<file path="config.mk">
export PLATFORM = ihp-sg13g2
export DESIGN_NAME = adder_share_arb
export DESIGN_NICKNAME = d
export VERILOG_FILES = /design/src/rtl/adder_share_arb.sv
export SDC_FILE = /design/constraint.sdc
export NUM_CORES = 1
export LEC_CHECK = 0
export ABC_AREA = 1
export BUFFER_PORTS_ARGS = -buffer_cell sg13g2_buf_2
export CAP_MARGIN = 10
export CORE_UTILIZATION = 40
export CTS_CLUSTER_SIZE = 7
export DETAILED_ROUTE_END_ITERATION = 12
export GPL_TIMING_DRIVEN = 0
export PLACE_DENSITY = 0.73
export SKIP_LAST_GASP = 1
export SLEW_MARGIN = 20
export SYNTH_ARGS = -nofsm -noshare
export SYNTH_HDL_FRONTEND = slang
export SYNTH_SLANG_ARGS = --single-unit
</file>
<file path="constraint.sdc">
create_clock -name i_clk_1 -period 4.1 [get_ports i_clk_1]
set_clock_uncertainty 0.15 [all_clocks]
set_input_delay 0.41 -clock i_clk_1 [delete_from_list [all_inputs] [get_ports i_clk_1]]
set_output_delay 0.41 -clock i_clk_1 [all_outputs]
set_load 0.01 [all_outputs]
</file>
<file path="src/rtl/adder_share_arb.sv">
// rtl/adder_share_arb.sv - round-robin arbiter time-sharing one carry-select adder
// Result slot holds one response; a draining slot can be refilled on the same edge.

module Adder (
  input  logic [31:0] a,
  input  logic [31:0] b,
  input  logic        cIn,
  output logic [31:0] sum,
  output logic        cOut
);
  logic [16:0] lo;
  logic [16:0] hi0;
  logic [16:0] hi1;

  // Upper half is precomputed for both carry-ins and selected by the lower carry.
  always_comb begin
    lo        = {1'b0, a[15:0]} + {1'b0, b[15:0]} + {16'd0, cIn};
    hi0       = {1'b0, a[31:16]} + {1'b0, b[31:16]};
    hi1       = {1'b0, a[31:16]} + {1'b0, b[31:16]} + 17'd1;
    sum[15:0] = lo[15:0];
    {cOut, sum[31:16]} = lo[16] ? hi1 : hi0;
  end
endmodule

module adder_share_arb #(
  parameter int N_REQ = 4,
  parameter int ID_W  = 2
) (
  input  logic                  i_clk_1,
  input  logic                  i_rst_1,
  input  logic [N_REQ-1:0]      i_reqValid_N,
  output logic [N_REQ-1:0]      o_reqReady_N,
  input  logic [N_REQ*32-1:0]   i_reqOp1_N32,
  input  logic [N_REQ*32-1:0]   i_reqOp2_N32,
  input  logic [N_REQ-1:0]      i_reqSub_N,
  output logic [N_REQ-1:0]      o_rspValid_N,
  input  logic [N_REQ-1:0]      i_rspReady_N,
  output logic [31:0]           o_rspSum_32,
  output logic                  o_rspCOut_1,
  output logic                  o_rspOvf_1,
  output logic [ID_W-1:0]       o_rspOwner_ID
);
  localparam logic [ID_W:0] N_REQ_W = (ID_W+1)'(N_REQ);

  typedef enum logic {EMPTY, FULL} slotState_t;
  slotState_t state, stateNext;

  logic [ID_W-1:0]    ptr;
  logic [ID_W-1:0]    owner;
  logic [ID_W-1:0]    grantIdx;
  logic [ID_W-1:0]    offset;
  logic [ID_W-1:0]    ptrNext;
  logic [ID_W:0]      idxSum;
  logic [ID_W:0]      ptrSum;
  logic [2*N_REQ-1:0] dblValid;
  logic [N_REQ-1:0]   rotValid;
  logic               found;
  logic               canAccept;
  logic               accept;
  logic [31:0]        op1;
  logic [31:0]        op2Raw;
  logic [31:0]        op2Eff;
  logic               subSel;
  logic [31:0]        addSum;
  logic               addCOut;
  logic               addOvf;
  logic [31:0]        rspSum;
  logic               rspCOut;
  logic               rspOvf;

  // Rotate the valid vector so the priority pointer lands on bit 0.
  always_comb begin
    dblValid = {i_reqValid_N, i_reqValid_N} >> ptr;
    rotValid = dblValid[N_REQ-1:0];
    found    = 1'b0;
    offset   = '0;
    for (int i = N_REQ - 1; i >= 0; i--) begin
      if (rotValid[i]) begin
        found  = 1'b1;
        offset = ID_W'(i);
      end
    end
    idxSum = {1'b0, ptr} + {1'b0, offset};
    if (idxSum >= N_REQ_W) begin
      idxSum = idxSum - N_REQ_W;
    end
    grantIdx = idxSum[ID_W-1:0];
    ptrSum   = {1'b0, grantIdx} + {{ID_W{1'b0}}, 1'b1};
    if (ptrSum >= N_REQ_W) begin
      ptrSum = '0;
    end
    ptrNext = ptrSum[ID_W-1:0];
  end

  assign canAccept    = (state == EMPTY) || ((state == FULL) && i_rspReady_N[owner]);
  assign accept       = found && canAccept;
  assign o_reqReady_N = accept ? (N_REQ'(1) << grantIdx) : '0;

  always_comb begin
    op1    = '0;
    op2Raw = '0;
    subSel = 1'b0;
    for (int k = 0; k < N_REQ; k++) begin
      if (grantIdx == ID_W'(k)) begin
        op1    = i_reqOp1_N32[32*k +: 32];
        op2Raw = i_reqOp2_N32[32*k +: 32];
        subSel = i_reqSub_N[k];
      end
    end
    op2Eff = subSel ? ~op2Raw : op2Raw;
  end

  Adder uAdder (
    .a    (op1),
    .b    (op2Eff),
    .cIn  (subSel),
    .sum  (addSum),
    .cOut (addCOut)
  );

  assign addOvf = (op1[31] == op2Eff[31]) && (addSum[31] != op1[31]);

  always_comb begin
    stateNext = state;
    case (state)
      EMPTY:   if (accept) stateNext = FULL;
      FULL:    if (i_rspReady_N[owner] && !accept) stateNext = EMPTY;
      default: stateNext = EMPTY;
    endcase
  end

  always_ff @(posedge i_clk_1) begin
    if (i_rst_1) begin
      state <= EMPTY;
    end else begin
      state <= stateNext;
    end
  end

  always_ff @(posedge i_clk_1) begin
    if (i_rst_1) begin
      ptr     <= '0;
      owner   <= '0;
      rspSum  <= '0;
      rspCOut <= 1'b0;
      rspOvf  <= 1'b0;
    end else if (accept) begin
      ptr     <= ptrNext;
      owner   <= grantIdx;
      rspSum  <= addSum;
      rspCOut <= addCOut;
      rspOvf  <= addOvf;
    end
  end

  assign o_rspValid_N  = (state == FULL) ? (N_REQ'(1) << owner) : '0;
  assign o_rspSum_32   = rspSum;
  assign o_rspCOut_1   = rspCOut;
  assign o_rspOvf_1    = rspOvf;
  assign o_rspOwner_ID = owner;
endmodule

</file>
<file path="ihp-sg13g2_excerpts/config.mk">
# Excerpt of ihp-sg13g2/config.mk
# The design's config.mk overrides what is set with ?=.
export DONT_USE_CELLS += \
sg13g2_lgcp_1 \
sg13g2_sighold \
sg13g2_slgcp_1 \
sg13g2_dfrbp_2
export IO_PLACER_V ?= Metal2
export IO_PLACER_H ?= Metal3
export MIN_ROUTING_LAYER    ?= Metal2
export MAX_ROUTING_LAYER    ?= Metal5
</file>
<file path="ihp-sg13g2_excerpts/tech.lef">
# Excerpt of ihp-sg13g2/lef/sg13g2_tech.lef
LAYER Metal1
  TYPE ROUTING ;
  DIRECTION HORIZONTAL ;
  PITCH 0.42 ;
  WIDTH 0.16 ;
END Metal1
LAYER Metal2
  TYPE ROUTING ;
  DIRECTION VERTICAL ;
  PITCH 0.48 ;
  WIDTH 0.20 ;
END Metal2
LAYER Metal3
  TYPE ROUTING ;
  DIRECTION HORIZONTAL ;
  PITCH 0.42 ;
  WIDTH 0.20 ;
END Metal3
LAYER Metal4
  TYPE ROUTING ;
  DIRECTION VERTICAL ;
  PITCH 0.48 ;
  WIDTH 0.20 ;
END Metal4
LAYER Metal5
  TYPE ROUTING ;
  DIRECTION HORIZONTAL ;
  PITCH 0.42 ;
  WIDTH 0.20 ;
END Metal5
# Excerpt of ihp-sg13g2/lef/sg13g2_stdcell.lef
SITE CoreSite
  CLASS CORE ;
  SIZE 0.48 BY 3.78 ;
END CoreSite
</file>
<file path="ihp-sg13g2_excerpts/setRC.tcl">
# Excerpt of ihp-sg13g2/setRC.tcl
# kohm/um and pF/um, for estimates until the routed wires are extracted.
set_layer_rc -layer Metal2 -resistance 2.53519E-03 -capacitance 1.69121E-04
set_layer_rc -layer Metal3 -resistance 1.54329E-03 -capacitance 1.82832E-04
set_layer_rc -layer Metal4 -resistance 6.31424E-04 -capacitance 1.66454E-04
set_layer_rc -layer Metal5 -resistance 6.84051E-04 -capacitance 8.57431E-05
set_wire_rc -signal -resistance 2.07259E-03 -capacitance 1.73072E-04
set_wire_rc -clock -resistance 2.48603E-03 -capacitance 1.44812E-04
</file>
<file path="ihp-sg13g2_excerpts/cells.lib">
/* An excerpt, not the whole library; the values are those that the flow read. Cells: for some kinds
   of gate, the type with the most total area after synthesis of run 1. It also covers part of the
   worst setup path after layout of run 1. Delay tables are given for some arcs of that path.
   Further tables are examples, with their first few index points only. Other cells, attributes and
   tables are omitted. */
/* ihp-sg13g2/lib/sg13g2_stdcell_typ_1p20V_25C.lib */
library (sg13g2_stdcell_typ_1p20V_25C) {
  delay_model : table_lookup;
  capacitive_load_unit (1,pf);
  leakage_power_unit : "1pW";
  time_unit : "1ns";
  voltage_unit : "1V";
  input_threshold_pct_fall : 50;
  input_threshold_pct_rise : 50;
  nom_temperature : 25;
  nom_voltage : 1.2;
  output_threshold_pct_fall : 50;
  output_threshold_pct_rise : 50;
  slew_lower_threshold_pct_fall : 20;
  slew_lower_threshold_pct_rise : 20;
  slew_upper_threshold_pct_fall : 80;
  slew_upper_threshold_pct_rise : 80;
  operating_conditions (sg13g2_stdcell_typ_1p20V_25C) {
    process : 1;
    temperature : 25;
    voltage : 1.2;
  }
  lu_table_template (TIMING_DELAY_7x7ds1) {
    variable_1 : input_net_transition;
    variable_2 : total_output_net_capacitance;
  }
  power_lut_template (passive_POWER_7x1ds1) {
    variable_1 : input_transition_time;
  }
  cell (sg13g2_a22oi_1) {
    area : 10.8486;
    cell_leakage_power : 138.865;
    pin (Y) {
      direction : "output";
      function : "!((A1*A2)+(B1*B2))";
    }
    pin (A1) {
      direction : "input";
      capacitance : 0.00310361;
    }
    pin (A2) {
      direction : "input";
      capacitance : 0.00309569;
    }
    pin (B1) {
      direction : "input";
      capacitance : 0.00303787;
    }
    pin (B2) {
      direction : "input";
      capacitance : 0.00301539;
    }
  }
  cell (sg13g2_buf_1) {
    area : 7.2576;
    pin (X) {
      direction : "output";
      function : "A";
      timing () {
        related_pin : "A";
        timing_sense : positive_unate;
        timing_type : combinational;
        cell_rise (TIMING_DELAY_7x7ds1) {
          index_1 ("0.0186, 0.0966, 0.174, 0.3294, 0.6408, 1.263, 2.5074");
          index_2 ("0.001, 0.0234, 0.039, 0.0648, 0.108, 0.18, 0.3");
          values ( \
            "0.0497009, 0.115315, 0.158891, 0.230819, 0.350969, 0.551218, 0.884669", \
            "0.0829743, 0.149228, 0.192875, 0.26469, 0.385024, 0.585176, 0.91895", \
            "0.103788, 0.170779, 0.214343, 0.286279, 0.406452, 0.606907, 0.940268", \
            "0.132908, 0.202704, 0.246186, 0.317797, 0.437829, 0.63809, 0.971759", \
            "0.172056, 0.249008, 0.292117, 0.363637, 0.483223, 0.683356, 1.01661", \
            "0.224761, 0.315172, 0.358203, 0.429152, 0.5489, 0.747993, 1.08054", \
            "0.295565, 0.406667, 0.45348, 0.525325, 0.64542, 0.845755, 1.1786" \
          );
        }
      }
    }
    pin (A) {
      direction : "input";
      capacitance : 0.00226339;
    }
  }
  cell (sg13g2_dfrbpq_1) {
    area : 48.9888;
    cell_leakage_power : 510.516;
    pin (Q) {
      direction : "output";
      function : "IQ";
    }
    pin (CLK) {
      direction : "input";
      capacitance : 0.00276968;
      internal_power () {
        rise_power (passive_POWER_7x1ds1) {
          index_1 ("0.0186, 0.0966, 0.174");
          values ( \
            "0.0110468, 0.0106605, 0.0106869" \
          );
        }
      }
    }
    pin (D) {
      direction : "input";
      capacitance : 0.00141962;
    }
    pin (RESET_B) {
      direction : "input";
      capacitance : 0.00508666;
    }
    ff (IQ,IQN) {
      clear : "RESET_B'";
      clocked_on : "CLK";
      next_state : "D";
    }
  }
  cell (sg13g2_nand2_1) {
    area : 7.2576;
    cell_leakage_power : 81.2456;
    pin (Y) {
      direction : "output";
      function : "!(A*B)";
    }
    pin (A) {
      direction : "input";
      capacitance : 0.00288593;
    }
    pin (B) {
      direction : "input";
      capacitance : 0.00297812;
    }
  }
  cell (sg13g2_nand2_2) {
    area : 10.8864;
    pin (Y) {
      direction : "output";
      function : "!(A*B)";
      timing () {
        related_pin : "A";
        timing_sense : negative_unate;
        timing_type : combinational;
        cell_fall (TIMING_DELAY_7x7ds1) {
          index_1 ("0.0186, 0.0966, 0.174, 0.3294, 0.6408, 1.263, 2.5074");
          index_2 ("0.001, 0.0468, 0.078, 0.1296, 0.216, 0.36, 0.6");
          values ( \
            "0.027759, 0.128487, 0.194985, 0.3049, 0.488909, 0.795165, 1.30555", \
            "0.0486642, 0.169885, 0.237191, 0.347275, 0.531201, 0.837848, 1.34838", \
            "0.0604594, 0.205843, 0.277278, 0.388975, 0.572965, 0.879277, 1.39052", \
            "0.0763355, 0.262417, 0.345925, 0.467489, 0.655471, 0.962134, 1.4726", \
            "0.099341, 0.346731, 0.452737, 0.598365, 0.809961, 1.12933, 1.64114", \
            "0.131764, 0.467953, 0.607116, 0.796369, 1.05556, 1.42464, 1.97195", \
            "0.178595, 0.631576, 0.82412, 1.07624, 1.41814, 1.88283, 2.53313" \
          );
        }
      }
    }
    pin (A) {
      direction : "input";
      capacitance : 0.00559162;
    }
    pin (B) {
      direction : "input";
      capacitance : 0.00571313;
    }
  }
  cell (sg13g2_nor2b_2) {
    area : 12.7008;
    pin (Y) {
      direction : "output";
      function : "!(A+!B_N)";
      timing () {
        related_pin : "A";
        timing_sense : negative_unate;
        timing_type : combinational;
        cell_fall (TIMING_DELAY_7x7ds1) {
          index_1 ("0.0186, 0.0966, 0.174, 0.3294, 0.6408, 1.263, 2.5074");
          index_2 ("0.001, 0.0468, 0.078, 0.1296, 0.216, 0.36, 0.6");
          values ( \
            "0.0200522, 0.0762119, 0.112291, 0.171912, 0.271965, 0.438044, 0.715133", \
            "0.0392955, 0.122412, 0.161426, 0.222074, 0.321781, 0.488043, 0.765435", \
            "0.0494213, 0.157155, 0.202748, 0.268606, 0.370846, 0.537196, 0.814311", \
            "0.06187, 0.209249, 0.267419, 0.347226, 0.46118, 0.633665, 0.911071", \
            "0.0779327, 0.285803, 0.365152, 0.469308, 0.611523, 0.81034, 1.10478", \
            "0.0969394, 0.391791, 0.504998, 0.648573, 0.839886, 1.09313, 1.44283", \
            "0.116019, 0.526807, 0.692118, 0.90115, 1.1668, 1.51546, 1.96978" \
          );
        }
      }
    }
    pin (A) {
      direction : "input";
      capacitance : 0.00567165;
    }
    pin (B_N) {
      direction : "input";
      capacitance : 0.00268047;
    }
  }
}
</file>
## Use of the excerpt's cells after synthesis of run 1

Instances and area:

| cell | count | area (µm²) |
|---|---|---|
| dfrbpq_1 | 39 | 1910.6 |
| nand2_1 | 189 | 1371.7 |
| a22oi_1 | 88 | 954.7 |
| nand2_2 | 46 | 500.8 |
| buf_1 | 26 | 188.7 |
| nor2b_2 | 3 | 38.1 |
| types not in the excerpt (24) | 370 | 3871.9 |
| all cells | 761 | 8836.4 |

## Worst setup path after layout of run 1, arc by arc

Loads are pin plus wire capacitance. Wire resistance can move a delay away from a plain table lookup.

| launch | value |
|---|---|
| kind | in2reg |
| arrival at the input port | 0.4100 ns |

Arcs:

| cell | pins | transitions | input wire delay (ns) | slew at the input (ns) | load (pF) | cell delay (ns) | output arrival (ns) |
|---|---|---|---|---|---|---|---|
| buf_2 | A->X | fall->fall | 0.0000 | 0.0001 | 0.0144 | 0.0703 | 0.4804 |
| nand2_2 | B->Y | fall->rise | 0.0001 | 0.0335 | 0.0083 | 0.0403 | 0.5208 |
| nand3_1 | B->Y | rise->fall | 0.0001 | 0.0321 | 0.0096 | 0.1102 | 0.6311 |
| nand2_2 | B->Y | fall->rise | 0.0001 | 0.1002 | 0.0119 | 0.0697 | 0.7009 |
| buf_1 | A->X | rise->rise | 0.0001 | 0.0505 | 0.0088 | 0.0862 | 0.7872 |
| nand2_2 | A->Y | rise->fall | 0.0002 | 0.0452 | 0.0192 | 0.0774 | 0.8647 |
| nand2_2 | B->Y | fall->rise | 0.0003 | 0.0701 | 0.0114 | 0.0584 | 0.9234 |
| nand2_1 | A->Y | rise->fall | 0.0001 | 0.0444 | 0.0062 | 0.0609 | 0.9844 |
| nand2_2 | B->Y | fall->rise | 0.0000 | 0.0497 | 0.0273 | 0.0760 | 1.0604 |
| nand2_2 | A->Y | rise->fall | 0.0007 | 0.0778 | 0.0091 | 0.0642 | 1.1253 |
| nand2_2 | A->Y | fall->rise | 0.0001 | 0.0478 | 0.0140 | 0.0487 | 1.1740 |
| nor2b_2 | A->Y | rise->fall | 0.0002 | 0.0450 | 0.0273 | 0.0637 | 1.2380 |
| [29 not listed] | n/a | n/a | n/a | n/a | n/a | n/a | n/a |
| buf_2 | A->X | fall->fall | 0.0000 | 0.1054 | 0.0138 | 0.1176 | 3.2532 |
| nor3_2 | C->Y | fall->rise | 0.0002 | 0.0356 | 0.0158 | 0.1189 | 3.3724 |
| nand4_1 | A->Y | rise->fall | 0.0003 | 0.1310 | 0.0040 | 0.1170 | 3.4897 |
| buf_2 | A->X | fall->fall | 0.0000 | 0.0960 | 0.0138 | 0.1146 | 3.6043 |
| nor3_2 | C->Y | fall->rise | 0.0002 | 0.0352 | 0.0102 | 0.0932 | 3.6976 |
| nand3_1 | A->Y | rise->fall | 0.0001 | 0.1018 | 0.0156 | 0.1676 | 3.8653 |
| nor3_2 | C->Y | fall->rise | 0.0004 | 0.1584 | 0.0221 | 0.1849 | 4.0505 |
| buf_1 | A->X | rise->rise | 0.0003 | 0.1806 | 0.0048 | 0.1163 | 4.1672 |
| nand3_1 | A->Y | rise->fall | 0.0000 | 0.0350 | 0.0045 | 0.0712 | 4.2384 |
| nand3_1 | A->Y | fall->rise | 0.0000 | 0.0823 | 0.0038 | 0.0550 | 4.2935 |
| nand3_1 | A->Y | rise->fall | 0.0000 | 0.0482 | 0.0036 | 0.0701 | 4.3637 |
| a21oi_1 | A1->Y | fall->rise | 0.0000 | 0.0701 | 0.0026 | 0.0734 | 4.4370 |

| at the end point | value |
|---|---|
| arrival | 4.4371 ns |
| required time | 3.9909 ns |
| path slack | -0.4461 ns |

==> implementation parameters, run 1 <==
Parameter                              Value

Synth
  Yosys warning total    1
  Synthesized area divided by synthesized cell count    11.6 µm²
  Share of synthesized area occupied by flip-flops and latches    21.6%
  Cells after Synth    761
  Register bit total from synthesis    39
  Unique masters post-synth    30
  Total standard cell area after synthesis    8840 µm²

STA
  Sum Neg Setup Slack    -2.86 ns
  Worst hold slack across all endpoints    0.161 ns
  Least-Margin Pin Slew    0.268 ns
  Max-Slew Margin vs Limit    89.3%
  Pins over their slew limit    0
  Post-route fraction of the period consumed by the critical path    111%
  Number of max-fanout violations in the final report    0
  RSZ-0062 raised after global routing    yes
  Peak clock frequency supported by timing    220 MHz
  Time the worst path needs with I/O delays and setup    4.55 ns
  Setup violators final    10
  Number of hold violations in the final report    0
  Final worst-path setup slack    -0.446 ns

CTS
  Latest clock arrival within the worst-skew pair    0.17 ns
  Hold buffers post-CTS    0
  TritonCTS Sinks    39
  Clock tree from TritonCTS    built
  Clk buf depth    2
  Master cell of the clock root buffer    buf_8
  Number of buffers created by CTS    9
  CTS HTree Levels    3
  Post-CTS clock slew at the launch and capture registers of the worst setup and hold paths    0.03 ns

Critical path
  Top fanout value on the critical path    5
  Arrival time worst endpoint    4.44 ns
  Slowest stage cell, crit path    nor3_2
  Cell type with the highest occurrence count on the critical path    nand2_2
  Max stage delay on crit path    0.18 ns
  Category of the worst setup path launch point    primary input
  Worst-case reg-to-reg path depth    54
  Required time at the worst-slack endpoint    3.99 ns
  CP Class    primary input to flip-flop
  Capturing element type of the critical path    flip-flop

Placed design
  Number of buffer cells added on primary ports    312
  Final weighted congestion of routability-driven global placement    0.604
  Post-placement worst setup slack    -1.62 ns
  Placed wire-length estimate    24.3 mm

GRT
  Antenna violations before repair    0
  Via count of the first global-routing pass    7221
  GRT overflow    0
  Global-route wire length before repair    48.9 mm
  Combined global-route utilization of all metal layers    12.5%
  Largest net degree at the start of global routing    9

Route
  First-iteration detailed-routing DRC count    441
  Detailed-routing iteration count for the pre-antenna-repair pass    5
  Vias per std cell    5.35
  Post-DRT Antenna Nets    0
  Via count    6957
  Drt drc    0
  WL final    31.9 mm
  Routed len/inst    24.5 µm

Run status
  Failing checks    negative setup slack
  Status    finished with violations

Job
  Max-cap violations    0

Finish
  Number of nets at the end of the flow    1572
  Antenna Cells    0
  Share of post-route cells with drive strength above 1    36.0%
  Area Overhead vs Synth    57.3%
  Utilization after layout    65.3%

Die
  Initial Util    41.5%
  Count of pins on the block boundary    314
  Number of tap instances    0
  Area of the placeable core    21300 µm²
  Number of cell rows    38
  Die footprint    33700 µm²
  Die height    184 µm
  Horizontal die dimension    184 µm

Min path
  Min-Delay Path Depth    2
  Type of the most critical hold path    flip-flop to flip-flop
metrics by stage:
stage,cells,area (µm²)
final,1301,13900
after floorplan,799,9120
after CTS,1358,14100
after global routing,1301,13900
after global placement,1111,11900
after detailed placement,1154,12300
logic make-up (layout without fill, tap and decap cells):
kind of cell | Yosys count | in the layout | share of synthesized area, %
AOI/OAI and AO/OA | 183 | 183 | 20.7
xor gates and xnor gates | 84 | 84 | 13.8
buffers and inverters | 76 | 578 | 7.49
DFF | 39 | 39 | 21.6
other | 1 | 39 | 0.0821
and+or+nand+nor | 378 | 378 | 36.3
path summary, 6_finish.rpt:
kind | startpoint | to | slack (ns)
worst max-delay path | i_reqValid_N[1] | o_rspOvf_1 | -0.45
worst max register to register | ptr[0] | o_rspOvf_1 | -0.42
worst min-delay path | o_rspSum_32[14] | o_rspSum_32[14] | 0.16
worst min register to register | o_rspSum_32[14] | o_rspSum_32[14] | 0.16
per-layer routing:
layer / vias to the layer above / wire length (µm) / part of all wire, % / GRT usage [%]
Metal5: - / 0 / 0 / 0
Metal4: 0 / 1430 / 4.5 / 1.16
Metal3: 211 / 13400 / 42 / 18.5
Metal2: 3095 / 17100 / 54 / 32.1
Metal1: 3651 / - / - / -
cells in the mapped netlist, drive strengths merged:
master | number | share of area (%)
nand2 | 235 | 21
tiehi | 1 | 0.082
nor2 | 23 | 2.0
and2 | 5 | 0.51
buf | 49 | 5.6
nor3 | 9 | 1.2
inv | 27 | 1.9
a22oi | 88 | 11
xor2 | 25 | 4.1
nand2b | 31 | 3.2
a21o | 1 | 0.14
or2 | 1 | 0.10
nand4 | 19 | 2.3
nor2b | 26 | 2.8
a21oi | 49 | 5.2
o21ai | 45 | 4.6
nand3 | 29 | 3.0
xnor2 | 59 | 9.7
dfrbpq | 39 | 22
cell type report:
cell class | count | area [µm²]
plain buffers | 45 | 419
clock buffers | 9 | 212
clock inverters | 1 | 5.44
fillers | 1202 | 7400
inverters | 27 | 189
multi-input cells | 645 | 6360
flip-flops and latches | 39 | 1910
tie cells | 39 | 283
repair buffers | 496 | 4520
placed cells by master (no fill, tap or decap), types with 25 or more instances in the layout:
master,instances
buf_2,345
nand2_2,60
nand2_1,175
o21ai_1,45
xnor2_1,59
tiehi,39
a22oi_1,88
buf_1,170
nand3_1,29
dfrbpq_1,37
a21oi_1,42
nand2b_1,31
xor2_1,25
worst max-delay path, delay by kind of cell:
kind | cells | cell delay (ns)
AND/OR/NAND/NOR | 41 | 2.87
AO/OA/AOI/OAI | 3 | 0.30
buffers and inverters | 9 | 0.88
state kept, by name (all words and copies together), names as in the netlist:
name / flops
o_rspOwner_ID: 2
state: 1
o_rspCOut_1: 1
o_rspOvf_1: 1
o_rspSum_32: 32
ptr: 2
timing repair:
item / 4_1_cts / 5_1_grt
setup buffers: 211 / 28
endpoints found under the hold margin: 0 / 0
endpoints found under the setup margin: 17 / 21
pin swaps: 36 / 29
gates resized for setup: 55 / 41
Power of run 1 is not shown: default switching activity piles up to over one toggle a cycle in this logic, so the estimate is an artifact.
==> run 2, diff against run 1 <==
--- a/config.mk
+++ b/config.mk
@@ -5,14 +5,14 @@
 export SDC_FILE = /design/constraint.sdc
 export NUM_CORES = 1
 export LEC_CHECK = 0
-export ABC_AREA = 1
 export BUFFER_PORTS_ARGS = -buffer_cell sg13g2_buf_2
 export CAP_MARGIN = 10
 export CORE_UTILIZATION = 40
 export CTS_CLUSTER_SIZE = 7
 export DETAILED_ROUTE_END_ITERATION = 12
 export GPL_TIMING_DRIVEN = 0
-export PLACE_DENSITY = 0.73
+export PLACE_DENSITY = 0.67
+export RECOVER_POWER = 50
 export SKIP_LAST_GASP = 1
 export SLEW_MARGIN = 20
 export SYNTH_ARGS = -nofsm -noshare
==> implementation parameters, run 2 <==
Parameter                              Value

Min path
  Type of the most critical hold path    flip-flop to flip-flop

Synth
  Total standard cell area after synthesis    12600 µm² (+43%)
  Cell type with the largest total area after synthesis    dfrbpq_1
  Unique masters post-synth    40 (+33%)
  Cell types occupying the most area after synthesis    dfrbpq_1 15%, a22oi_1 8.6%, xnor2_1 8.3%, nand2_1 8.0%, nor3_1 5.5%
  Most numerous cell types in the synthesized netlist    139 x nand2_1, 100 x a22oi_1, 79 x inv_1, 79 x nor2_1, 76 x nor3_1
  Most common cell in the netlist    nand2_1
  Synthesized area divided by synthesized cell count    11.3 µm² (-3.0%)
  Share of synthesized area occupied by flip-flops and latches    15.1% (-6.5 points)
  Register bit total from synthesis    39 (unchanged)
  Area share of the largest cell type after synthesis    15.1% (-6.5 points)
  Most used flip-flop cell after synthesis    dfrbpq_1
  Cells after Synth    1122 (+47%)
  Yosys warning total    1 (unchanged)

STA
  Number of max-fanout violations in the final report    0 (unchanged)
  RSZ-0062 raised after global routing    yes
  Peak clock frequency supported by timing    255 MHz (+16%)
  Final worst-path setup slack    0.185 ns (+0.631 ns)
  Number of hold violations in the final report    0 (unchanged)
  Time the worst path needs with I/O delays and setup    3.92 ns (-0.631 ns)
  Least-Margin Pin Slew    0.438 ns (+0.170 ns)
  Post-route fraction of the period consumed by the critical path    95.5% (-15 points)
  Max-Slew Margin vs Limit    82.5% (-6.8 points)
  Pins over their slew limit    0 (unchanged)
  Setup violators final    0 (-10)

CTS
  Hold buffers post-CTS    0 (unchanged)
  Clock tree from TritonCTS    built
  Post-CTS clock slew at the launch and capture registers of the worst setup and hold paths    0.03 ns (about the same)
  Number of buffers created by CTS    9 (unchanged)
  Master cell of the clock root buffer    buf_8
  Latest clock arrival within the worst-skew pair    0.17 ns (about the same)
  Clk buf depth    2 (unchanged)
  TritonCTS Sinks    39 (unchanged)
  CTS HTree Levels    3 (unchanged)

Route
  Detailed-routing iteration count for the pre-antenna-repair pass    5 (unchanged)
  Via count    9624 (+38%)
  Drt drc    0 (unchanged)
  First-iteration detailed-routing DRC count    627 (+42%)
  Vias per std cell    6.06 (+13%)
  Post-DRT Antenna Nets    0 (unchanged)
  WL final    44.7 mm (+40%)
  Wire length on Metal4    2.06 mm (+44%)
  Routed Metal3 length    21.6 mm (+61%)
  Length of routed wiring on Metal2    21.1 mm (+23%)
  Routed len/inst    28.2 µm (+15%)

Critical path
  Crit path from    i_reqValid_N[0]
  Cell type with the highest occurrence count on the critical path    buf_2
  CP Class    primary input to flip-flop
  Slowest stage cell, crit path    a221oi_1
  Max stage delay on crit path    0.18 ns (about the same)
  CP endpoint    o_rspSum_32[30]
  Arrival time worst endpoint    3.81 ns (-0.63 ns)
  Category of the worst setup path launch point    primary input
  Crit Reg-Reg Startpoint    ptr[0]
  R2R Path End    o_rspSum_32[30]
  Worst-case reg-to-reg path depth    25 (-54%)
  Capturing element type of the critical path    flip-flop
  Worst reg2reg setup slack    0.20 ns (+0.62 ns)
  Top fanout value on the critical path    8 (+3)
  Required time at the worst-slack endpoint    4.00 ns (about the same)

Finish
  Combined area of the multi-input logic cells    9380 µm² (+48%)
  Area Overhead vs Synth    34.5%
  Largest register FFs    32 (unchanged)
  Sequential cell area    1910 µm² (-0.19%)
  Most common cell after layout, fill and taps aside    buf_2
  Antenna Cells    0 (unchanged)
  Top library cells by usage in the layout, fill and taps aside    320 x buf_2, 161 x buf_1, 137 x nand2_1
  Number of nets at the end of the flow    1859 (+18%)
  Share of post-route cells with drive strength above 1    24.7% (-11 points)
  Utilization after layout    55.2% (-10 points)
  Filler cells    1980 (+65%)

Power and ir drop
  Peak ir drop on the vdd network    0.00590 V
  Leakage power of the design    0.927 µW
  Power density normalized to cell area    198 nW/µm²

Die
  Die footprint    45300 µm² (+34%)
  Horizontal die dimension    213 µm (+16%)
  Initial Util    41.0% (-0.45 points)
  Count of pins on the block boundary    314 (unchanged)
  Area of the placeable core    30800 µm² (+45%)
  Number of cell rows    46 (+21%)
  Die height    213 µm (+16%)
  Number of tap instances    0 (unchanged)

GRT
  Largest net degree at the start of global routing    9 (unchanged)
  Global-route wire length before repair    65.5 mm (+34%)
  Via count of the first global-routing pass    9570 (+33%)
  GRT overflow    0 (unchanged)
  Fraction of Metal2 tracks used by global routing    29.1% (-3.0 points)
  Metal4 capacity usage during global routing    0.205% (-0.95 points)
  Antenna violations before repair    0 (unchanged)
  Layer with the highest usage after global routing    Metal2
  Combined global-route utilization of all metal layers    12.7% (+0.16 points)
  GR Metal3 Demand/Resource    22.1% (+3.6 points)

Run status
  Status    complete, no violations

Placed design
  Placed wire-length estimate    38.6 mm (+59%)
  Final weighted congestion of routability-driven global placement    0.632 (+4.6%)
  Post-placement worst setup slack    -0.793 ns (+0.826 ns)
  Number of buffer cells added on primary ports    311 (-0.32%)

Job
  Max-cap violations    0 (unchanged)
run 2: cell count changes after synthesis, sizes merged, moves of 21 or more:
cell / previous run / this run
a221oi: 0 / 44
a21oi: 49 / 70
buf: 49 / 99
nor2: 23 / 80
a21o: 1 / 37
and2: 5 / 38
nand2: 235 / 140
nor4: 0 / 28
o21ai: 45 / 72
nor3: 9 / 78
inv: 27 / 81
nand3b: 0 / 26
run 2: worst min path at each step:
stage / start / endpoint / slack [ns] / depth (start not counted)
floorplan: o_rspSum_32[22] / o_rspSum_32[22] / 0.15 / 2
finish: o_rspSum_32[20] / o_rspSum_32[20] / 0.14 / 2
global placement: o_rspSum_32[4] / o_rspSum_32[4] / 0.13 / 2
CTS: o_rspSum_32[30] / o_rspSum_32[30] / 0.14 / 2
detailed placement: o_rspSum_32[30] / o_rspSum_32[30] / 0.14 / 2
global route: o_rspSum_32[16] / o_rspSum_32[16] / 0.16 / 2
run 2: cell type report:
| class | count | area share [%] |
|---|---|---|
| Tie cell | 39 | 1.67 |
| Buffer | 98 | 5.91 |
| Sequential cell | 39 | 11.2 |
| Clock inverter | 1 | 0.0320 |
| Clock buffer | 9 | 1.25 |
| Multi-Input combinational cell | 902 | 55.2 |
| Inverter | 81 | 2.62 |
| Timing Repair Buffer | 419 | 22.1 |
run 2: layer usage:
metal / up-vias / share of wire, %
Metal5: - / 0.058
Metal2: 4397 / 47
Metal1: 4909 / -
Metal4: 2 / 4.6
Metal3: 316 / 48
run 2: timing repair:
action,in CTS,in global routing
endpoints found under the setup margin,26,20
gates cloned,0,0
resized for setup,26,39
hold endpoints to repair,0,0
setup buffers,11,30
pin swaps,9,21
run 2: per-stage QoR:
step / instance area, µm² / setup TNS [ns] / hold WS [ns] / total power, µW / cells
floorplan: 12900 / 0 / 0.147 / 2290 / 1160
global placement: 15700 / -0.0210 / 0.132 / 2880 / 1471
detailed placement: 16200 / -14.77 / 0.136 / 2970 / 1538
CTS: 16600 / 0 / 0.144 / 3280 / 1558
global route: 17000 / -0.0388 / 0.156 / 3620 / 1588
finish: 17000 / 0 / 0.140 / 3360 / 1588
run 2: kinds of logic after synthesis:
logic type	after synthesis	share of synthesized area (%)
other	1	0.0574
buffers and inverters	180	11.3
muxes	6	1.02
and+or+nand+nor	487	34.9
xor gates and xnor gates	86	9.88
AOI/OAI and AO/OA	323	27.7
DFF	39	15.1
run 2: worst max-delay path, delay by kind of cell:
family | cells | cell delay (ns)
AO/OA/AOI/OAI | 7 | 0.79
buffers and inverters | 18 | 2.05
AND/OR/NAND/NOR | 6 | 0.53
run 2: where the power goes:
group          total (µW)  internal (µW)  switching [µW]
Clock                 268            162             105
Combinational        2350           1010            1340
Sequential            745            705            40.1
Total                3360           1880            1490
Power figures use the tool's default switching activity.
==> run 3, diff against run 2 <==
--- a/config.mk
+++ b/config.mk
@@ -11,6 +11,7 @@
 export CTS_CLUSTER_SIZE = 7
 export DETAILED_ROUTE_END_ITERATION = 12
 export GPL_TIMING_DRIVEN = 0
+export MAX_ROUTING_LAYER = Metal4
 export PLACE_DENSITY = 0.67
 export RECOVER_POWER = 50
 export SKIP_LAST_GASP = 1
==> implementation parameters, run 3 (synthesis gave the netlist of run 2 again) <==
Parameter                              Value

Run status
  Status    complete, no violations

GRT
  Antenna violations before repair    0 (unchanged)
  Combined global-route utilization of all metal layers    17.6% (+4.9 points)
  Largest net degree at the start of global routing    9 (unchanged)
  Global-route wire length before repair    65.6 mm (+0.12%)
  GRT overflow    0 (unchanged)
  Via count of the first global-routing pass    9631 (+0.64%)

Die
  Initial Util    41.0% (unchanged)
  Die footprint    45300 µm² (unchanged)
  Number of tap instances    0 (unchanged)
  Horizontal die dimension    213 µm (unchanged)
  Number of cell rows    46 (unchanged)
  Area of the placeable core    30800 µm² (unchanged)
  Die height    213 µm (unchanged)
  Count of pins on the block boundary    314 (unchanged)

Min path
  Startpoint of the lowest-slack hold path    o_rspSum_32[20]
  Min-Delay Path Depth    2 (unchanged)
  Type of the most critical hold path    flip-flop to flip-flop

STA
  Worst hold slack across all endpoints    0.140 ns (+0.0000140 ns)
  Pins over their slew limit    0 (unchanged)
  Number of max-fanout violations in the final report    0 (unchanged)
  Max-Slew Margin vs Limit    81.4% (-1.2 points)
  Peak clock frequency supported by timing    255 MHz (-0.25%)
  Time the worst path needs with I/O delays and setup    3.93 ns (+0.00984 ns)
  Setup violators final    0 (unchanged)
  RSZ-0062 raised after global routing    yes
  Post-route fraction of the period consumed by the critical path    95.7% (+0.24 points)
  Number of hold violations in the final report    0 (unchanged)
  Least-Margin Pin Slew    0.466 ns (+0.0289 ns)

Finish
  Antenna Cells    0 (unchanged)
  Largest register FFs    32 (unchanged)
  Area Overhead vs Synth    34.3%
  Number of nets at the end of the flow    1857 (-0.11%)
  Most common cell after layout, fill and taps aside    buf_2
  Post-route cell area    17000 µm² (-0.11%)
  Top library cells by usage in the layout, fill and taps aside    318 x buf_2, 161 x buf_1, 137 x nand2_1
  Share of post-route cells with drive strength above 1    24.6% (-0.095 points)

Critical path
  Required time at the worst-slack endpoint    4.00 ns (about the same)
  Top fanout value on the critical path    8 (unchanged)
  Category of the worst setup path launch point    primary input
  Capturing element type of the critical path    flip-flop
  Crit Reg-Reg Startpoint    ptr[0]
  Crit path from    i_reqValid_N[0]
  Cell type with the highest occurrence count on the critical path    buf_2
  Worst-case reg-to-reg path depth    26 (+4.0%)
  Max stage delay on crit path    0.18 ns (about the same)
  CP Class    primary input to flip-flop
  Arrival time worst endpoint    3.82 ns (about the same)
  Slowest stage cell, crit path    a221oi_1

CTS
  Number of buffers created by CTS    9 (unchanged)
  Post-CTS clock slew at the launch and capture registers of the worst setup and hold paths    0.03 ns (about the same)
  Clock tree from TritonCTS    built
  Clk buf depth    2 (unchanged)
  Master cell of the clock root buffer    buf_8
  CTS HTree Levels    3 (unchanged)
  Hold buffers post-CTS    0 (unchanged)
  Latest clock arrival within the worst-skew pair    0.17 ns (about the same)
  TritonCTS Sinks    39 (unchanged)

Route
  Length of routed wiring on Metal2    21.2 mm (+0.94%)
  Routed len/inst    28.2 µm (+0.19%)
  Routed Metal3 length    21.6 mm (about the same)
  Post-DRT Antenna Nets    0 (unchanged)
  First-iteration detailed-routing DRC count    638 (+1.8%)
  Drt drc    0 (unchanged)
  WL final    44.8 mm (about the same)
  Detailed-routing iteration count for the pre-antenna-repair pass    5 (unchanged)
  Wire length on Metal4    1.92 mm (-6.6%)
  Highest metal layer with signal wires    Metal4
  Vias per std cell    6.08 (+0.27%)
  Via count    9638 (+0.15%)

Job
  Max-cap violations    0 (unchanged)

Power and ir drop
  Leakage power of the design    0.928 µW (about the same)
  Power density normalized to cell area    198 nW/µm² (about the same)
  Peak ir drop on the vdd network    0.00571 V (-3.2%)

Placed design
  Placed wire-length estimate    38.6 mm (unchanged)
  Instance area at placement    16200 µm² (unchanged)
  Final weighted congestion of routability-driven global placement    0.799 (+26%)
  Number of buffer cells added on primary ports    311 (unchanged)
## run 3: cell types whose count changed in the layout (fill, tap and decap cells not counted)
cell / previous run / this run
buf_2: 320 / 318
## run 3: worst paths after layout
| check | slack, ns | to |
|---|---|---|
| worst min-delay path | 0.14 | o_rspSum_32[20] |
| worst min register to register | 0.14 | o_rspSum_32[20] |
| worst max-delay path | 0.17 | o_rspCOut_1 |
| worst max register to register | 0.19 | o_rspCOut_1 |
## run 3: what timing repair did
| item | 4_1_cts | 5_1_grt |
|---|---|---|
| endpoints found under the hold margin | 0 | 0 |
| setup endpoints to repair | 26 | 20 |
| setup buffers | 11 | 28 |
| pin swaps | 9 | 19 |
| gates resized for setup | 26 | 38 |
## run 3: per-layer routing
layer	global-route usage, %	up-vias
Metal1	-	4906
Metal2	29.1	4423
Metal3	22.1	309
Metal4	0.254	0
Metal5	-	-
## run 3: critical path, delay by kind of cell
| kind | cells | cell delay [ns] |
|---|---|---|
| buffers and inverters | 18 | 2.05 |
| AND/OR/NAND/NOR | 4 | 0.41 |
| AO/OA/AOI/OAI | 9 | 0.95 |
## run 3: report_power, final
part	internal, µW	switching [µW]
clock	162	106
combinational	1010	1340
sequential	705	40.8
total	1870	1490
## run 3: through the flow
stage	utilization (%)	setup TNS, ns	instances	total power, µW	setup WS [ns]
2_1_floorplan	-	0	1160	2290	0.941
3_3_place_gp	51.1	-0.0210	1471	2880	-0.0167
3_5_place_dp	52.7	-14.77	1538	2970	-0.793
4_1_cts	54.0	0	1558	3280	0.00593
5_1_grt	55.1	-0.0639	1586	3610	-0.0267
6_report	55.1	0	1586	3360	0.175
## run 3: area by class of cell
type / count / area [µm²]
tie cells: 39 / 283
flip-flops and latches: 39 / 1910
fillers: 1982 / 13800
clock inverters: 1 / 5.44
clock buffers: 9 / 212
repair buffers: 417 / 3740
inverters: 81 / 445
multi-input cells: 902 / 9380
plain buffers: 98 / 1000
